## config.mk

```make
export PLATFORM = asap7
export DESIGN_NAME = move_gen_ctrl_flat
export DESIGN_NICKNAME = d
export VERILOG_FILES = /design/src/rtl/move_gen_ctrl_pkg.sv /design/src/rtl/move_gen_ctrl_if.sv /design/src/rtl/move_gen_ctrl_move_filter.sv /design/src/rtl/move_gen_ctrl.sv /design/src/flat_wrapper.sv
export SDC_FILE = /design/constraint.sdc
export NUM_CORES = 1
export LEC_CHECK = 0
export BUFFER_PORTS_ARGS = -buffer_cell BUFx2_ASAP7_75t_R
export CAP_MARGIN = 5
export CORE_MARGIN = 1
export CORE_UTILIZATION = 56
export CORNER = BC
export CTS_BUF_LIST = BUFx16f_ASAP7_75t_R
export DETAILED_ROUTE_END_ITERATION = 8
export PLACE_DENSITY = 0.83
export SLEW_MARGIN = 20
export SYNTH_ARGS = -nofsm -noshare
export SYNTH_HDL_FRONTEND = slang
export SYNTH_SLANG_ARGS = --single-unit
```

## constraint.sdc

```tcl
# times in ps, capacitances in fF
create_clock -name clock -period 1000 [get_ports clock]
set_clock_uncertainty 10 [all_clocks]
set_input_delay 200 -clock clock [delete_from_list [all_inputs] [get_ports clock]]
set_output_delay 200 -clock clock [all_outputs]
set_load 3 [all_outputs]
```

## src/rtl/move_gen_ctrl_pkg.sv

```systemverilog
// Shared types and helpers for the move-generation sequencer and its filter.
// Piece codes, FSM state encoding, pawn start ranks and square geometry.
package move_gen_ctrl_pkg;

  localparam logic [3:0] BROOK   = 4'd0;
  localparam logic [3:0] BKNIGHT = 4'd1;
  localparam logic [3:0] BBISHOP = 4'd2;
  localparam logic [3:0] BQUEEN  = 4'd3;
  localparam logic [3:0] BKING   = 4'd4;
  localparam logic [3:0] BPAWN   = 4'd5;
  localparam logic [3:0] WROOK   = 4'd6;
  localparam logic [3:0] WKNIGHT = 4'd7;
  localparam logic [3:0] WBISHOP = 4'd8;
  localparam logic [3:0] WQUEEN  = 4'd9;
  localparam logic [3:0] WKING   = 4'd10;
  localparam logic [3:0] WPAWN   = 4'd11;

  localparam logic [3:0] PIECE_INVALID_MIN = 4'd12;

  localparam logic [2:0] WPAWN_START_RANK = 3'd1;
  localparam logic [2:0] BPAWN_START_RANK = 3'd6;

  typedef enum logic [2:0] {
    StIdle,
    StLoad,
    StSettle,
    StCapture,
    StResp
  } state_e;

  typedef enum logic [2:0] {
    KindRook,
    KindKnight,
    KindBishop,
    KindQueen,
    KindKing,
    KindPawn
  } piece_kind_e;

  function automatic logic is_white(logic [3:0] piece);
    return (piece >= WROOK) && (piece <= WPAWN);
  endfunction

  function automatic logic [2:0] file_of(logic [5:0] sq);
    return sq[2:0];
  endfunction

  function automatic logic [2:0] rank_of(logic [5:0] sq);
    return sq[5:3];
  endfunction

  function automatic logic [2:0] dist3(logic [2:0] a, logic [2:0] b);
    return (a > b) ? (a - b) : (b - a);
  endfunction

  function automatic piece_kind_e kind_of(logic [3:0] piece);
    case (piece)
      BROOK,   WROOK:   return KindRook;
      BKNIGHT, WKNIGHT: return KindKnight;
      BBISHOP, WBISHOP: return KindBishop;
      BQUEEN,  WQUEEN:  return KindQueen;
      BKING,   WKING:   return KindKing;
      BPAWN,   WPAWN:   return KindPawn;
      default:          return KindRook;
    endcase
  endfunction

  // True when 'to' sits exactly one rank ahead of 'from' in the pawn's direction of travel.
  function automatic logic pawn_ahead(logic [5:0] from, logic [5:0] to, logic white);
    logic [3:0] rf;
    logic [3:0] rt;
    rf = {1'b0, rank_of(from)};
    rt = {1'b0, rank_of(to)};
    return white ? (rt == rf + 4'd1) : (rt + 4'd1 == rf);
  endfunction

endpackage

```

## src/rtl/move_gen_ctrl_if.sv

```systemverilog
// Request/response handshake and square-array drive signals of the sequencer.
// 'slave' is the controller's view, 'master' the host/array side.
interface move_gen_ctrl_if;

  logic        req_valid;
  logic        req_ready;
  logic [5:0]  req_square;
  logic [3:0]  req_piece;
  logic [63:0] req_occ;
  logic [63:0] req_white;

  logic        board_init;
  logic [5:0]  square_calc;
  logic [3:0]  piece_type_calc;
  logic [63:0] board_occ;
  logic [63:0] board_white;
  logic [63:0] movebits;

  logic        resp_valid;
  logic        resp_ready;
  logic [63:0] resp_mask;
  logic [6:0]  resp_count;
  logic        resp_err;

  modport slave (
    input  req_valid, req_square, req_piece, req_occ, req_white, movebits, resp_ready,
    output req_ready, board_init, square_calc, piece_type_calc, board_occ, board_white,
    output resp_valid, resp_mask, resp_count, resp_err
  );

  modport master (
    output req_valid, req_square, req_piece, req_occ, req_white, movebits, resp_ready,
    input  req_ready, board_init, square_calc, piece_type_calc, board_occ, board_white,
    input  resp_valid, resp_mask, resp_count, resp_err
  );

endinterface

```

## src/rtl/move_gen_ctrl_move_filter.sv

```systemverilog
// Combinational legality filter applied to the raw array movebits: own-colour clear,
// knight/king geometry limits, pawn push/capture/double-push rules, and popcount.
module move_gen_ctrl_move_filter
  import move_gen_ctrl_pkg::*;
(
  input  logic [5:0]  sq_i,
  input  logic [3:0]  piece_i,
  input  logic [63:0] occ_i,
  input  logic [63:0] white_i,
  input  logic [63:0] raw_i,
  output logic [63:0] mask_o,
  output logic [6:0]  count_o
);

  piece_kind_e kind;
  logic        side_white;
  logic [2:0]  src_file;
  logic [2:0]  src_rank;
  logic [63:0] base;
  logic [5:0]  push1_sq;
  logic [5:0]  push2_sq;
  logic        dbl_ok;

  assign kind       = kind_of(piece_i);
  assign side_white = is_white(piece_i);
  assign src_file   = file_of(sq_i);
  assign src_rank   = rank_of(sq_i);
  assign base       = raw_i & ~(occ_i & (side_white ? white_i : ~white_i));

  // Wrapped arithmetic is harmless: these squares are only read from a start rank.
  assign push1_sq = side_white ? (sq_i + 6'd8)  : (sq_i - 6'd8);
  assign push2_sq = side_white ? (sq_i + 6'd16) : (sq_i - 6'd16);
  assign dbl_ok   = (kind == KindPawn) &&
                    (src_rank == (side_white ? WPAWN_START_RANK : BPAWN_START_RANK)) &&
                    !occ_i[push1_sq] && !occ_i[push2_sq];

  always_comb begin
    mask_o = '0;
    for (int i = 0; i < 64; i++) begin
      case (kind)
        KindKnight: begin
          mask_o[i] = base[i] && ((dist3(file_of(6'(i)), src_file) == 3'd1) ||
                                  (dist3(file_of(6'(i)), src_file) == 3'd2));
        end
        KindKing: begin
          mask_o[i] = base[i] && (dist3(file_of(6'(i)), src_file) <= 3'd1) &&
                                 (dist3(rank_of(6'(i)), src_rank) <= 3'd1);
        end
        KindPawn: begin
          // base already excludes own pieces, so an occupied target is an enemy.
          mask_o[i] = base[i] && pawn_ahead(sq_i, 6'(i), side_white) &&
                      (((dist3(file_of(6'(i)), src_file) == 3'd0) && !occ_i[i]) ||
                       ((dist3(file_of(6'(i)), src_file) == 3'd1) && occ_i[i]));
        end
        default: mask_o[i] = base[i];
      endcase
    end
    if (dbl_ok) begin
      mask_o[push2_sq] = 1'b1;
    end
    mask_o[sq_i] = 1'b0;
  end

  always_comb begin
    count_o = '0;
    for (int i = 0; i < 64; i++) begin
      count_o = count_o + {6'd0, mask_o[i]};
    end
  end

endmodule

```

## src/rtl/move_gen_ctrl.sv

```systemverilog
// Sequencer for the 64-square propagation array: load, settle, capture, filter,
// then return the legal-move mask and count over a valid/ready handshake.
module move_gen_ctrl
  import move_gen_ctrl_pkg::*;
#(
  parameter int unsigned SETTLE_CYCLES = 2
) (
  input  logic           clock,
  input  logic           reset_n,
  move_gen_ctrl_if.slave bus
);

  state_e      state_q, state_d;
  logic [3:0]  cnt_q, cnt_d;
  logic [5:0]  sq_q, sq_d;
  logic [3:0]  piece_q, piece_d;
  logic [63:0] occ_q, occ_d;
  logic [63:0] white_q, white_d;
  logic        board_init_q, board_init_d;
  logic        resp_valid_q, resp_valid_d;
  logic [63:0] resp_mask_q, resp_mask_d;
  logic [6:0]  resp_count_q, resp_count_d;
  logic        resp_err_q, resp_err_d;

  logic        accept;
  logic        piece_bad;
  logic [63:0] filt_mask;
  logic [6:0]  filt_count;

  assign accept    = (state_q == StIdle) && bus.req_valid;
  assign piece_bad = bus.req_piece >= PIECE_INVALID_MIN;

  move_gen_ctrl_move_filter u_filter (
    .sq_i    (sq_q),
    .piece_i (piece_q),
    .occ_i   (occ_q),
    .white_i (white_q),
    .raw_i   (bus.movebits),
    .mask_o  (filt_mask),
    .count_o (filt_count)
  );

  always_ff @(posedge clock or negedge reset_n) begin
    if (!reset_n) begin
      state_q <= StIdle;
    end else begin
      state_q <= state_d;
    end
  end

  always_comb begin
    state_d = state_q;
    unique case (state_q)
      StIdle:    if (accept) state_d = piece_bad ? StResp : StLoad;
      StLoad:    state_d = StSettle;
      StSettle:  if (cnt_q == 4'd0) state_d = StCapture;
      StCapture: state_d = StResp;
      StResp:    if (bus.resp_ready) state_d = StIdle;
      default:   state_d = StIdle;
    endcase
  end

  // Strobes are registered from the next state so they line up with the state register.
  always_comb begin
    board_init_d = (state_d == StLoad);
    resp_valid_d = (state_d == StResp);
    bus.req_ready = (state_q == StIdle);
  end

  always_comb begin
    cnt_d        = cnt_q;
    sq_d         = sq_q;
    piece_d      = piece_q;
    occ_d        = occ_q;
    white_d      = white_q;
    resp_mask_d  = resp_mask_q;
    resp_count_d = resp_count_q;
    resp_err_d   = resp_err_q;

    if (state_q == StLoad) begin
      cnt_d = 4'(SETTLE_CYCLES - 1);
    end else if (state_q == StSettle) begin
      cnt_d = cnt_q - 4'd1;
    end

    // Invalid pieces never reach the array, so its drive registers keep their old values.
    if (accept && !piece_bad) begin
      sq_d    = bus.req_square;
      piece_d = bus.req_piece;
      occ_d   = bus.req_occ;
      white_d = bus.req_white;
    end

    if (accept && piece_bad) begin
      resp_mask_d  = '0;
      resp_count_d = '0;
      resp_err_d   = 1'b1;
    end else if (state_q == StCapture) begin
      resp_mask_d  = filt_mask;
      resp_count_d = filt_count;
      resp_err_d   = 1'b0;
    end
  end

  always_ff @(posedge clock or negedge reset_n) begin
    if (!reset_n) begin
      cnt_q        <= '0;
      sq_q         <= '0;
      piece_q      <= '0;
      occ_q        <= '0;
      white_q      <= '0;
      board_init_q <= 1'b0;
      resp_valid_q <= 1'b0;
      resp_mask_q  <= '0;
      resp_count_q <= '0;
      resp_err_q   <= 1'b0;
    end else begin
      cnt_q        <= cnt_d;
      sq_q         <= sq_d;
      piece_q      <= piece_d;
      occ_q        <= occ_d;
      white_q      <= white_d;
      board_init_q <= board_init_d;
      resp_valid_q <= resp_valid_d;
      resp_mask_q  <= resp_mask_d;
      resp_count_q <= resp_count_d;
      resp_err_q   <= resp_err_d;
    end
  end

  assign bus.board_init      = board_init_q;
  assign bus.square_calc     = sq_q;
  assign bus.piece_type_calc = piece_q;
  assign bus.board_occ       = occ_q;
  assign bus.board_white     = white_q;
  assign bus.resp_valid      = resp_valid_q;
  assign bus.resp_mask       = resp_mask_q;
  assign bus.resp_count      = resp_count_q;
  assign bus.resp_err        = resp_err_q;

endmodule

```

## src/flat_wrapper.sv

```systemverilog
// flat-port wrapper written by rule: the top's interface ports become plain ports
module move_gen_ctrl_flat import move_gen_ctrl_pkg::*;
#(
  parameter int unsigned SETTLE_CYCLES = 2
)
  (clock, reset_n, bus_req_valid, bus_req_square, bus_req_piece, bus_req_occ, bus_req_white, bus_movebits, bus_resp_ready, bus_req_ready, bus_board_init, bus_square_calc, bus_piece_type_calc, bus_board_occ, bus_board_white, bus_resp_valid, bus_resp_mask, bus_resp_count, bus_resp_err);
  move_gen_ctrl_if bus_i ();
  input  logic clock;
  input  logic reset_n;
  input wire logic [$bits(bus_i.req_valid)-1:0] bus_req_valid;
  input wire logic [$bits(bus_i.req_square)-1:0] bus_req_square;
  input wire logic [$bits(bus_i.req_piece)-1:0] bus_req_piece;
  input wire logic [$bits(bus_i.req_occ)-1:0] bus_req_occ;
  input wire logic [$bits(bus_i.req_white)-1:0] bus_req_white;
  input wire logic [$bits(bus_i.movebits)-1:0] bus_movebits;
  input wire logic [$bits(bus_i.resp_ready)-1:0] bus_resp_ready;
  output wire logic [$bits(bus_i.req_ready)-1:0] bus_req_ready;
  output wire logic [$bits(bus_i.board_init)-1:0] bus_board_init;
  output wire logic [$bits(bus_i.square_calc)-1:0] bus_square_calc;
  output wire logic [$bits(bus_i.piece_type_calc)-1:0] bus_piece_type_calc;
  output wire logic [$bits(bus_i.board_occ)-1:0] bus_board_occ;
  output wire logic [$bits(bus_i.board_white)-1:0] bus_board_white;
  output wire logic [$bits(bus_i.resp_valid)-1:0] bus_resp_valid;
  output wire logic [$bits(bus_i.resp_mask)-1:0] bus_resp_mask;
  output wire logic [$bits(bus_i.resp_count)-1:0] bus_resp_count;
  output wire logic [$bits(bus_i.resp_err)-1:0] bus_resp_err;
  assign bus_i.req_valid = bus_req_valid;
  assign bus_i.req_square = bus_req_square;
  assign bus_i.req_piece = bus_req_piece;
  assign bus_i.req_occ = bus_req_occ;
  assign bus_i.req_white = bus_req_white;
  assign bus_i.movebits = bus_movebits;
  assign bus_i.resp_ready = bus_resp_ready;
  assign bus_req_ready = bus_i.req_ready;
  assign bus_board_init = bus_i.board_init;
  assign bus_square_calc = bus_i.square_calc;
  assign bus_piece_type_calc = bus_i.piece_type_calc;
  assign bus_board_occ = bus_i.board_occ;
  assign bus_board_white = bus_i.board_white;
  assign bus_resp_valid = bus_i.resp_valid;
  assign bus_resp_mask = bus_i.resp_mask;
  assign bus_resp_count = bus_i.resp_count;
  assign bus_resp_err = bus_i.resp_err;
  move_gen_ctrl #(.SETTLE_CYCLES(SETTLE_CYCLES)) u_core (.clock(clock), .reset_n(reset_n), .bus(bus_i));
endmodule
```

==> impl_metrics.env, run 1 <==
export IMPL_slew_viol_final=0
export IMPL_post_synth_most_frequent_cells="INVx1_ASAP7_75t_R, AO21x1_ASAP7_75t_R, DFFASRHQNx1_ASAP7_75t_R, AND2x2_ASAP7_75t_R, BUFx2_ASAP7_75t_R"
export IMPL_floorplan_initialDensity=0.566
export IMPL_post_synth_top_area_fraction=0.361
export IMPL_pin_count=419
export IMPL_fin_crit_ps=918
export IMPL_cts_post_setup_buffers_inserted=0
export IMPL_cp_end_kind="flop"
export IMPL_die_w_um=22.2
export IMPL_mapped_avg_cell_area_um2=0.130
export IMPL_status="completed"
export IMPL_synth_main_ff_cell="DFFASRHQNx1_ASAP7_75t_R"
export IMPL_globalRouteTotalUtil=0.179
export IMPL_syn_inst=1753
export IMPL_grt_pass1_vias=17900
export IMPL_die_height_um=22.2
export IMPL_yosysTopAreaCell="DFFASRHQNx1_ASAP7_75t_R"
export IMPL_post_route_cells_drive_above_1_share=0.398
export IMPL_synthesis_area_um2=228
export IMPL_grt_remaining_overflow=0
export IMPL_finalHoldViolations=0
export IMPL_post_dp_hpwl_mm=5.98
export IMPL_synthTopCellsByArea="DFFASRHQNx1_ASAP7_75t_R, AO21x1_ASAP7_75t_R, AND2x2_ASAP7_75t_R, INVx1_ASAP7_75t_R, XNOR2x2_ASAP7_75t_R"
export IMPL_crit_type="reg -> reg"
export IMPL_max_cap_viol_count=0
export IMPL_grt_pass1_wl_mm=10.7
export IMPL_cts_resized=0
export IMPL_critical_path_top_delay_family="adder cells"
export IMPL_rsz0062_at_grt="no"
export IMPL_ys_async_sr_fraction=1.00
export IMPL_cp_data_required_time_ps=1029
export IMPL_highest_achievable_clock_rate_ghz=1.09
export IMPL_route_detailed_vias_per_inst=8.20
export IMPL_drt_wirelength_per_cell_um=3.05
export IMPL_drtAntennaViolNets=0
export IMPL_layout_area_overhead_vs_synth_pct=18.6
export IMPL_num_vias=20200
export IMPL_critical_path_max_stage_delay_ps=70
export IMPL_hp_class="reg -> reg"
export IMPL_core_region_area_um2=402
export IMPL_post_route_period_util=0.918
export IMPL_portBuffers=417
export IMPL_setup_violations=0
export IMPL_clkSlewWorstSetupHoldPaths_ps=15
export IMPL_cp_num_buf_inv=9
export IMPL_synth_distinct_cells=43
export IMPL_post_route_setup_tns_ps=0
export IMPL_gpl_final_weighted_congestion=0.684
export IMPL_clock_tree_from_tritoncts="done"
export IMPL_finalWirelength_mm=7.52
export IMPL_flop_and_latch_count_out_of_synthesis=217
export IMPL_root_buffer="BUFx16f_ASAP7_75t_R"
export IMPL_die_area_um2=491
export IMPL_diodes=0
export IMPL_holdBufCountCts=0
export IMPL_max_slew_margin=0.238
export IMPL_crit_arrival_ps=947
export IMPL_insertion_delay_ps=59
export IMPL_startpoint_type="flop"
export IMPL_htree_num_levels=1
export IMPL_regToRegSetupSlack_ps=82
export IMPL_cts_sink_count=217
export IMPL_cts_inserted_buffers=13
export IMPL_critical_path_max_fanout=64
export IMPL_critical_path_most_common_cell="FAx1_ASAP7_75t_R"
export IMPL_worst_slew_pin_transition_ps=244
export IMPL_critPathSlowestCell="DFFASRHQNx1_ASAP7_75t_R"
export IMPL_rows=74
export IMPL_cts_root_to_sink_buffers=3
export IMPL_grt_max_degree=113
export IMPL_synth_warnings=1
export IMPL_synth_most_common_cell="INVx1_ASAP7_75t_R"
export IMPL_post_route_drc_count=0
export IMPL_ys_seq_area_frac=0.361
export IMPL_detail_route_iter0_violations=731
export IMPL_finish_net_count=2570
export IMPL_firstDrtPassIters=6
==> cell type report <==
| cell class | instances | area, µm² |
|---|---|---|
| Clock buffer | 13 | 4.17 |
| Tie cell | 218 | 9.54 |
| Sequential cell | 217 | 82.3 |
| Fill cell | 2186 | 132 |
| Clock inverter | 8 | 0.554 |
| Multi-Input combinational cell | 1129 | 124 |
| Inverter | 298 | 13.2 |
| Timing Repair Buffer | 433 | 32.4 |
| Tap cell | 148 | 4.32 |
==> worst register-to-register path: cells and delay by family (launching register included) <==
family	cells	stage delay, ps
xor gates and xnor gates	3	171
and+or+nand+nor	4	83
adders and majority gates	11	359
AOI/OAI and AO/OA	3	63
DFF	1	70
buffers and inverters	9	145
==> sequential cells by signal (all words and copies together) (netlist names) <==
register	count
u_core.bus.resp_valid	1
u_core.bus.resp_err	1
u_core.bus.board_white	64
u_core.bus.board_occ	64
u_core.bus.board_init	1
u_core.state_q	2
u_core.bus.square_calc	6
u_core.cnt_q	4
u_core.bus.resp_mask	64
u_core.bus.resp_count	6
u_core.bus.piece_type_calc	4
==> metrics by stage <==
step                 util  area (µm²)  hold slack (ps)  setup WS (ps)  std cells
floorplan               -         237             27.5            204       1969
global placement    0.658         265             29.0            120       2440
detailed placement  0.659         265             29.7            107       2442
CTS                 0.670         270             29.9            102       2463
global route        0.671         270             31.3           58.5       2464
finish              0.671         270             29.9           82.3       2464
==> layer usage <==
metal | up-vias | wire length, µm | track usage | part of all wire
M1 | 6669 | - | - | -
M2 | 10500 | 2040 | 0.374 | 0.27
M3 | 2506 | 3270 | 0.334 | 0.44
M4 | 542 | 1590 | 0.112 | 0.21
M5 | 28 | 569 | 0.0659 | 0.076
M6 | 6 | 31 | 0.00308 | 0.0041
M7 | - | 10 | 0.00231 | 0.0013
==> worst paths after layout <==
check | to | start | cells after the start
worst max register to register | u_core.bus.resp_count[4] | u_core.bus.piece_type_calc[3] | 30
worst max-delay path | u_core.bus.resp_count[4] | u_core.bus.piece_type_calc[3] | 30
max in group asynchronous | u_core.bus.board_white[50] | reset_n | 2
min in group asynchronous | u_core.bus.board_white[29] | reset_n | 1
worst min-delay path | u_core.bus.resp_count[1] | u_core.bus.resp_count[1] | 1
worst min register to register | u_core.bus.resp_count[1] | u_core.bus.resp_count[1] | 1
==> logic make-up after synthesis <==
group / count (synthesis) / share of synthesized area
AOI/OAI and AO/OA: 559 / 0.266
xor gates and xnor gates: 86 / 0.0605
adders and majority gates: 56 / 0.0495
buffers and inverters: 405 / 0.0956
DFF: 217 / 0.361
other: 2 / 0.000384
and+or+nand+nor: 428 / 0.167
==> cell usage in the layout, fill, tap and decap left out, types with 4 or more instances in the layout <==
cell type / Yosys / layout
OA21x2_ASAP7_75t_R: 80 / 80
AND2x2_ASAP7_75t_R: 179 / 179
OAI21x1_ASAP7_75t_R: 19 / 19
INVx3_ASAP7_75t_R: 1 / 5
OR3x1_ASAP7_75t_R: 39 / 39
XNOR2x2_ASAP7_75t_R: 79 / 79
INVx2_ASAP7_75t_R: 4 / 5
INVx1_ASAP7_75t_R: 293 / 294
NOR2x1_ASAP7_75t_R: 54 / 54
OA211x2_ASAP7_75t_R: 83 / 83
OR2x2_ASAP7_75t_R: 23 / 23
AO221x1_ASAP7_75t_R: 60 / 60
AO21x1_ASAP7_75t_R: 225 / 224
XOR2x2_ASAP7_75t_R: 7 / 7
AO32x1_ASAP7_75t_R: 24 / 24
BUFx16f_ASAP7_75t_R: 0 / 14
TIEHIx1_ASAP7_75t_R: 1 / 217
AND5x1_ASAP7_75t_R: 4 / 4
OR4x1_ASAP7_75t_R: 8 / 8
BUFx3_ASAP7_75t_R: 10 / 10
AO22x1_ASAP7_75t_R: 50 / 50
AOI21x1_ASAP7_75t_R: 4 / 4
BUFx6f_ASAP7_75t_R: 7 / 4
AND3x1_ASAP7_75t_R: 57 / 57
AOI211x1_ASAP7_75t_R: 4 / 4
BUFx2_ASAP7_75t_R: 89 / 416
NAND2x1_ASAP7_75t_R: 49 / 49
DFFASRHQNx1_ASAP7_75t_R: 217 / 217
AND4x1_ASAP7_75t_R: 9 / 9
FAx1_ASAP7_75t_R: 54 / 54
Power of run 1 is left out: the tool's default activity adds up to more than one toggle a clock period on the data nets, which glitch-free logic cannot reach.
==> inputs of run 2 (changes only) <==
--- a/config.mk
+++ b/config.mk
@@ -7,6 +7,7 @@
 export LEC_CHECK = 0
 export BUFFER_PORTS_ARGS = -buffer_cell BUFx2_ASAP7_75t_R
 export CAP_MARGIN = 5
+export CORE_ASPECT_RATIO = 0.9
 export CORE_MARGIN = 1
 export CORE_UTILIZATION = 56
 export CORNER = BC
@@ -16,4 +17,7 @@
 export SLEW_MARGIN = 20
 export SYNTH_ARGS = -nofsm -noshare
 export SYNTH_HDL_FRONTEND = slang
+export SYNTH_HIERARCHICAL = 1
+export SYNTH_MINIMUM_KEEP_SIZE = 0
 export SYNTH_SLANG_ARGS = --single-unit
+export TNS_END_PERCENT = 20
==> run 2 against run 1 <==
Effect of this change:
- core utilization is 1.1 points lower
- global-route usage decreased by 0.90 points
- sequential cell count increased by 1
- routed wire length increased by 1.6%
- first-iteration DRC count increased by 39%
==> impl_metrics.env, run 2 <==
export IMPL_flop_and_latch_count_out_of_synthesis=218
export IMPL_htree_num_levels=1
export IMPL_critical_path_most_common_cell="INVx1_ASAP7_75t_R"
export IMPL_worst_slew_pin_transition_ps=305
export IMPL_cts_inserted_buffers=13
export IMPL_slew_viol_final=0
export IMPL_mapped_avg_cell_area_um2=0.128
export IMPL_critical_path_max_fanout=20
export IMPL_critPathSlowestCell="INVx1_ASAP7_75t_R"
export IMPL_grt_max_degree=113
export IMPL_clkSlewWorstSetupHoldPaths_ps=15
export IMPL_grt_remaining_overflow=0
export IMPL_die_area_um2=520
export IMPL_fillers=2242
export IMPL_layout_area_overhead_vs_synth_pct=15.7
export IMPL_detail_route_iter0_violations=1016
export IMPL_cp_num_buf_inv=11
export IMPL_ys_async_sr_fraction=1.00
export IMPL_fin_crit_ps=945
export IMPL_highest_achievable_clock_rate_ghz=1.06
export IMPL_crit_type="reg -> reg"
export IMPL_floorplan_initialDensity=0.570
export IMPL_startpoint_type="flop"
export IMPL_crit_arrival_ps=974
export IMPL_route_detailed_vias_per_inst=8.14
export IMPL_synthesis_area_um2=242
export IMPL_cts_post_setup_buffers_inserted=0
export IMPL_critical_path_top_delay_family="adder cells"
export IMPL_globalRouteTotalUtil=0.170
export IMPL_hp_class="reg -> reg"
export IMPL_critical_path_max_stage_delay_ps=55
export IMPL_max_cap_viol_count=0
export IMPL_cts_sink_count=218
export IMPL_diodes=0
export IMPL_post_synth_top_area_fraction=0.341
export IMPL_finalHoldViolations=0
export IMPL_status="completed"
export IMPL_clock_tree_from_tritoncts="done"
export IMPL_cts_root_to_sink_buffers=3
export IMPL_ys_seq_area_frac=0.341
export IMPL_drtAntennaViolNets=0
export IMPL_syn_inst=1892
export IMPL_post_dp_hpwl_mm=5.96
export IMPL_setup_violations=0
export IMPL_num_vias=21000
export IMPL_yosysTopAreaCell="DFFASRHQNx1_ASAP7_75t_R"
export IMPL_synth_distinct_cells=49
export IMPL_gpl_final_weighted_congestion=0.694
export IMPL_synth_main_ff_cell="DFFASRHQNx1_ASAP7_75t_R"
export IMPL_die_height_um=21.7
export IMPL_holdBufCountCts=0
export IMPL_regToRegSetupSlack_ps=55
export IMPL_finish_net_count=2694
export IMPL_dpl_cell_area_um2=276
export IMPL_drt_wirelength_per_cell_um=2.96
export IMPL_insertion_delay_ps=58
export IMPL_layout_cells_most_common_list="BUFx2_ASAP7_75t_R, INVx1_ASAP7_75t_R, DFFASRHQNx1_ASAP7_75t_R, TIEHIx1_ASAP7_75t_R, AND3x1_ASAP7_75t_R"
export IMPL_synth_most_common_cell="INVx1_ASAP7_75t_R"
export IMPL_core_region_area_um2=425
export IMPL_synthTopCellsByArea="DFFASRHQNx1_ASAP7_75t_R, OA211x2_ASAP7_75t_R, AND3x1_ASAP7_75t_R, INVx1_ASAP7_75t_R, XNOR2x2_ASAP7_75t_R"
export IMPL_synth_warnings=34
export IMPL_post_route_period_util=0.945
export IMPL_grt_pass1_wl_mm=10.9
export IMPL_firstDrtPassIters=6
export IMPL_post_route_cells_drive_above_1_share=0.422
export IMPL_grt_pass1_vias=18600
export IMPL_die_w_um=23.9
export IMPL_rsz0062_at_grt="no"
export IMPL_cp_data_required_time_ps=1029
export IMPL_portBuffers=418
export IMPL_root_buffer="BUFx16f_ASAP7_75t_R"
export IMPL_cts_resized=0
export IMPL_cp_end_kind="flop"
export IMPL_area_of_all_placed_cells_without_fillers_um2=281
export IMPL_max_slew_margin=0.0462
export IMPL_finalWirelength_mm=7.64
export IMPL_final_common_cell="BUFx2_ASAP7_75t_R"
export IMPL_pin_count=419
export IMPL_rows=72
export IMPL_post_route_drc_count=0
export IMPL_post_route_setup_tns_ps=0
export IMPL_post_synth_most_frequent_cells="INVx1_ASAP7_75t_R, DFFASRHQNx1_ASAP7_75t_R, AND3x1_ASAP7_75t_R, OA211x2_ASAP7_75t_R, AO21x2_ASAP7_75t_R"
run 2: changes by cell type after synthesis, moves of 19 or more:
cell                 before  now
NAND2x1_ASAP7_75t_R      49  123
AO22x1_ASAP7_75t_R       50    7
AND2x2_ASAP7_75t_R      179   85
OA211x2_ASAP7_75t_R      83  142
AO21x2_ASAP7_75t_R        0  128
BUFx2_ASAP7_75t_R        89   62
BUFx6f_ASAP7_75t_R        7   39
NOR2x1_ASAP7_75t_R       54   23
AO21x1_ASAP7_75t_R      225  120
INVx1_ASAP7_75t_R       293  353
AO32x1_ASAP7_75t_R       24    5
AND3x1_ASAP7_75t_R       57  181
run 2: final cells by class:
cell class	count	area [µm²]	area share
clock inverter	7	0.467	0.00166
multi-input combinational	1191	131	0.469
clock buffer	13	4.17	0.0149
tie	219	9.58	0.0341
timing repair buffer	433	32.2	0.115
sequential	218	82.6	0.295
inverter	358	15.8	0.0563
tap	144	4.20	0.0150
run 2: path summary, 6_finish.rpt:
kind | end | startpoint | depth (start not counted)
hold reg to reg | u_core/bus.resp_err | u_core/bus.resp_err | 2
max in group asynchronous | u_core/bus.board_white[56] | reset_n | 3
min in group asynchronous | u_core/bus.resp_mask[40] | reset_n | 1
setup / recovery | u_core/bus.resp_count[4] | u_core/bus.square_calc[2] | 35
setup reg to reg | u_core/bus.resp_count[4] | u_core/bus.square_calc[2] | 35
hold / removal | u_core/bus.resp_err | u_core/bus.resp_err | 2
run 2: logic make-up after synthesis:
family / after synthesis / share of synthesized area
buf+inv: 481 / 0.117
compound gates: 556 / 0.251
other cells: 2 / 0.000361
xor+xnor: 105 / 0.0695
fa+ha+maj: 58 / 0.0476
simple gates: 472 / 0.174
flops: 218 / 0.341
run 2: through the flow:
| stage | hold slack (ps) | utilization | setup slack (ps) | std cells |
|---|---|---|---|---|
| after global placement | 36.8 | 0.648 | 97.5 | 2562 |
| final | 38.0 | 0.660 | 55.0 | 2583 |
| after floorplan | 36.2 | - | 143 | 2109 |
| after detailed placement | 38.2 | 0.648 | 78.2 | 2562 |
| after global routing | 39.8 | 0.660 | 33.2 | 2583 |
| after CTS | 38.3 | 0.659 | 71.5 | 2582 |
run 2: worst min-delay path, cell delays in order (launching register included):
cell                     delay, ps
DFFASRHQNx1_ASAP7_75t_R         39
INVx1_ASAP7_75t_R                7
AO32x1_ASAP7_75t_R              15
run 2: layer usage:
layer  share of wire  wire, µm  track usage
M7                 0         0            0
M6            0.0022        17            0
M5             0.077       586       0.0656
M4              0.20      1500       0.0848
M3              0.44      3340        0.311
M2              0.29      2200        0.384
Power of run 2 is left out for the same reason.
==> inputs of run 3 (changes only) <==
==> constraint.sdc (replaced) <==
# times in ps, capacitances in fF
create_clock -name clock -period 1000 [get_ports clock]
set_clock_uncertainty 10 [all_clocks]
set_input_delay 300 -clock clock [delete_from_list [all_inputs] [get_ports clock]]
set_output_delay 300 -clock clock [all_outputs]
set_load 3 [all_outputs]
==> run 3 against run 2 <==
Effect of this change:
- global-route usage up 0.10 points
- routed wire length is 0.16% higher
- register-to-register slack worse by 10 ps
- critical endpoint unchanged
- largest cell class unchanged
==> impl_metrics.env, run 3 (synthesis gave the netlist of run 2 again) <==
export IMPL_final_common_cell="BUFx2_ASAP7_75t_R"
export IMPL_status="completed"
export IMPL_layout_area_overhead_vs_synth_pct=16.0
export IMPL_floorplan_initialDensity=0.570
export IMPL_post_dp_hpwl_mm=5.99
export IMPL_grt_pass1_wl_mm=11.0
export IMPL_route_detailed_vias_per_inst=8.11
export IMPL_critPathSlowestCell="FAx1_ASAP7_75t_R"
export IMPL_drtAntennaViolNets=0
export IMPL_insertion_delay_ps=58
export IMPL_core_region_area_um2=425
export IMPL_post_route_drc_count=0
export IMPL_m4_wirelength_mm=1.44
export IMPL_fin_crit_ps=955
export IMPL_holdBufCountCts=0
export IMPL_cts_resized=0
export IMPL_wl_m2_mm=2.31
export IMPL_drt_wirelength_per_cell_um=2.95
export IMPL_critical_path_reg2reg_endpoint="u_core/bus.resp_count[4]"
export IMPL_clkSlewWorstSetupHoldPaths_ps=14
export IMPL_critical_path_max_stage_delay_ps=51
export IMPL_cp_data_required_time_ps=1028
export IMPL_die_w_um=23.9
export IMPL_post_route_cells_drive_above_1_share=0.423
export IMPL_diodes=0
export IMPL_finish_utilization=0.662
export IMPL_post_route_period_util=0.955
export IMPL_grt_remaining_overflow=0
export IMPL_highest_achievable_clock_rate_ghz=1.05
export IMPL_finalWirelength_mm=7.65
export IMPL_startpoint_type="flop"
export IMPL_root_buffer="BUFx16f_ASAP7_75t_R"
export IMPL_worst_slew_pin_transition_ps=270
export IMPL_grt_max_degree=114
export IMPL_max_cap_viol_count=0
export IMPL_wire_length_on_m3_mm=3.35
export IMPL_hold_path_depth=1
export IMPL_crit_type="reg -> reg"
export IMPL_crit_arrival_ps=983
export IMPL_die_area_um2=520
export IMPL_worst_r2r_cell_count=36
export IMPL_regToRegSetupSlack_ps=45
export IMPL_layout_cells_most_common_list="BUFx2_ASAP7_75t_R, INVx1_ASAP7_75t_R, DFFASRHQNx1_ASAP7_75t_R, TIEHIx1_ASAP7_75t_R, AND3x1_ASAP7_75t_R"
export IMPL_detail_route_iter0_violations=814
export IMPL_firstDrtPassIters=4
export IMPL_grt_pass1_vias=18500
export IMPL_clock_tree_from_tritoncts="done"
export IMPL_htree_num_levels=1
export IMPL_critical_path_max_fanout=25
export IMPL_cts_post_setup_buffers_inserted=0
export IMPL_post_route_setup_tns_ps=0
export IMPL_setup_violations=0
export IMPL_finish_net_count=2700
export IMPL_portBuffers=418
export IMPL_pin_count=419
export IMPL_end_of_the_worst_hold_path="u_core/state_q[0]"
export IMPL_num_vias=21000
export IMPL_timing_hold_worst_start="u_core/cnt_q[3]"
export IMPL_die_height_um=21.7
export IMPL_cts_sink_count=218
export IMPL_cp_end_kind="flop"
export IMPL_cts_inserted_buffers=13
export IMPL_critical_path_reg2reg_startpoint="u_core/bus.square_calc[0]"
export IMPL_finalHoldViolations=0
export IMPL_max_slew_margin=0.156
export IMPL_slew_viol_final=0
export IMPL_rsz0062_at_grt="no"
export IMPL_gpl_final_weighted_congestion=0.682
export IMPL_globalRouteTotalUtil=0.171
export IMPL_cts_root_to_sink_buffers=3
export IMPL_hp_class="reg -> reg"
export IMPL_rows=72
run 3: layer usage:
layer | GRT usage | up-vias
M1 | - | 7058
M2 | 0.392 | 11000
M3 | 0.311 | 2457
M4 | 0.0841 | 453
M5 | 0.0635 | 20
M6 | 0 | 8
M7 | 0 | -
run 3: layout make-up:
cell class | instances | area, µm²
Inverter | 358 | 15.8
Tie cell | 219 | 9.58
Clock inverter | 7 | 0.525
Tap cell | 144 | 4.20
Clock buffer | 13 | 4.17
Fill cell | 2269 | 144
Sequential cell | 218 | 82.6
Multi-Input combinational cell | 1191 | 131
Timing Repair Buffer | 439 | 32.9
run 3: critical path: cells and delay by family, from the launching register on:
kind                       cells  cell delay [ps]
buffers and inverters         12              216
xor gates and xnor gates       1               25
DFF                            1               42
and+or+nand+nor                5               99
adders and majority gates     10              327
AOI/OAI and AO/OA              8              196
run 3: worst max path at each step:
| stage | from | endpoint | slack [ps] | cells past startpoint |
|---|---|---|---|---|
| floorplan | bus_movebits[15] | u_core/bus.resp_count[4] | 58 | 29 |
| global placement | bus_movebits[1] | u_core/bus.resp_count[4] | 32 | 28 |
| detailed placement | bus_movebits[1] | u_core/bus.resp_count[4] | 19 | 28 |
| CTS | u_core/bus.square_calc[0] | u_core/bus.resp_count[4] | 59 | 36 |
| global route | u_core/bus.square_calc[0] | u_core/bus.resp_count[4] | 21 | 36 |
| finish | u_core/bus.square_calc[0] | u_core/bus.resp_count[4] | 45 | 36 |
run 3: stage by stage:
step | worst slack (ps) | hold slack (ps) | instances | instance area [µm²]
2_1_floorplan | 58.1 | 36.2 | 2109 | 252
3_3_place_gp | 31.7 | 36.4 | 2568 | 276
3_5_place_dp | 19.2 | 37.9 | 2568 | 276
4_1_cts | 59.2 | 38.1 | 2588 | 281
5_1_grt | 20.8 | 37.6 | 2589 | 281
6_report | 44.9 | 36.7 | 2589 | 281
Power of run 3 is left out for the same reason.
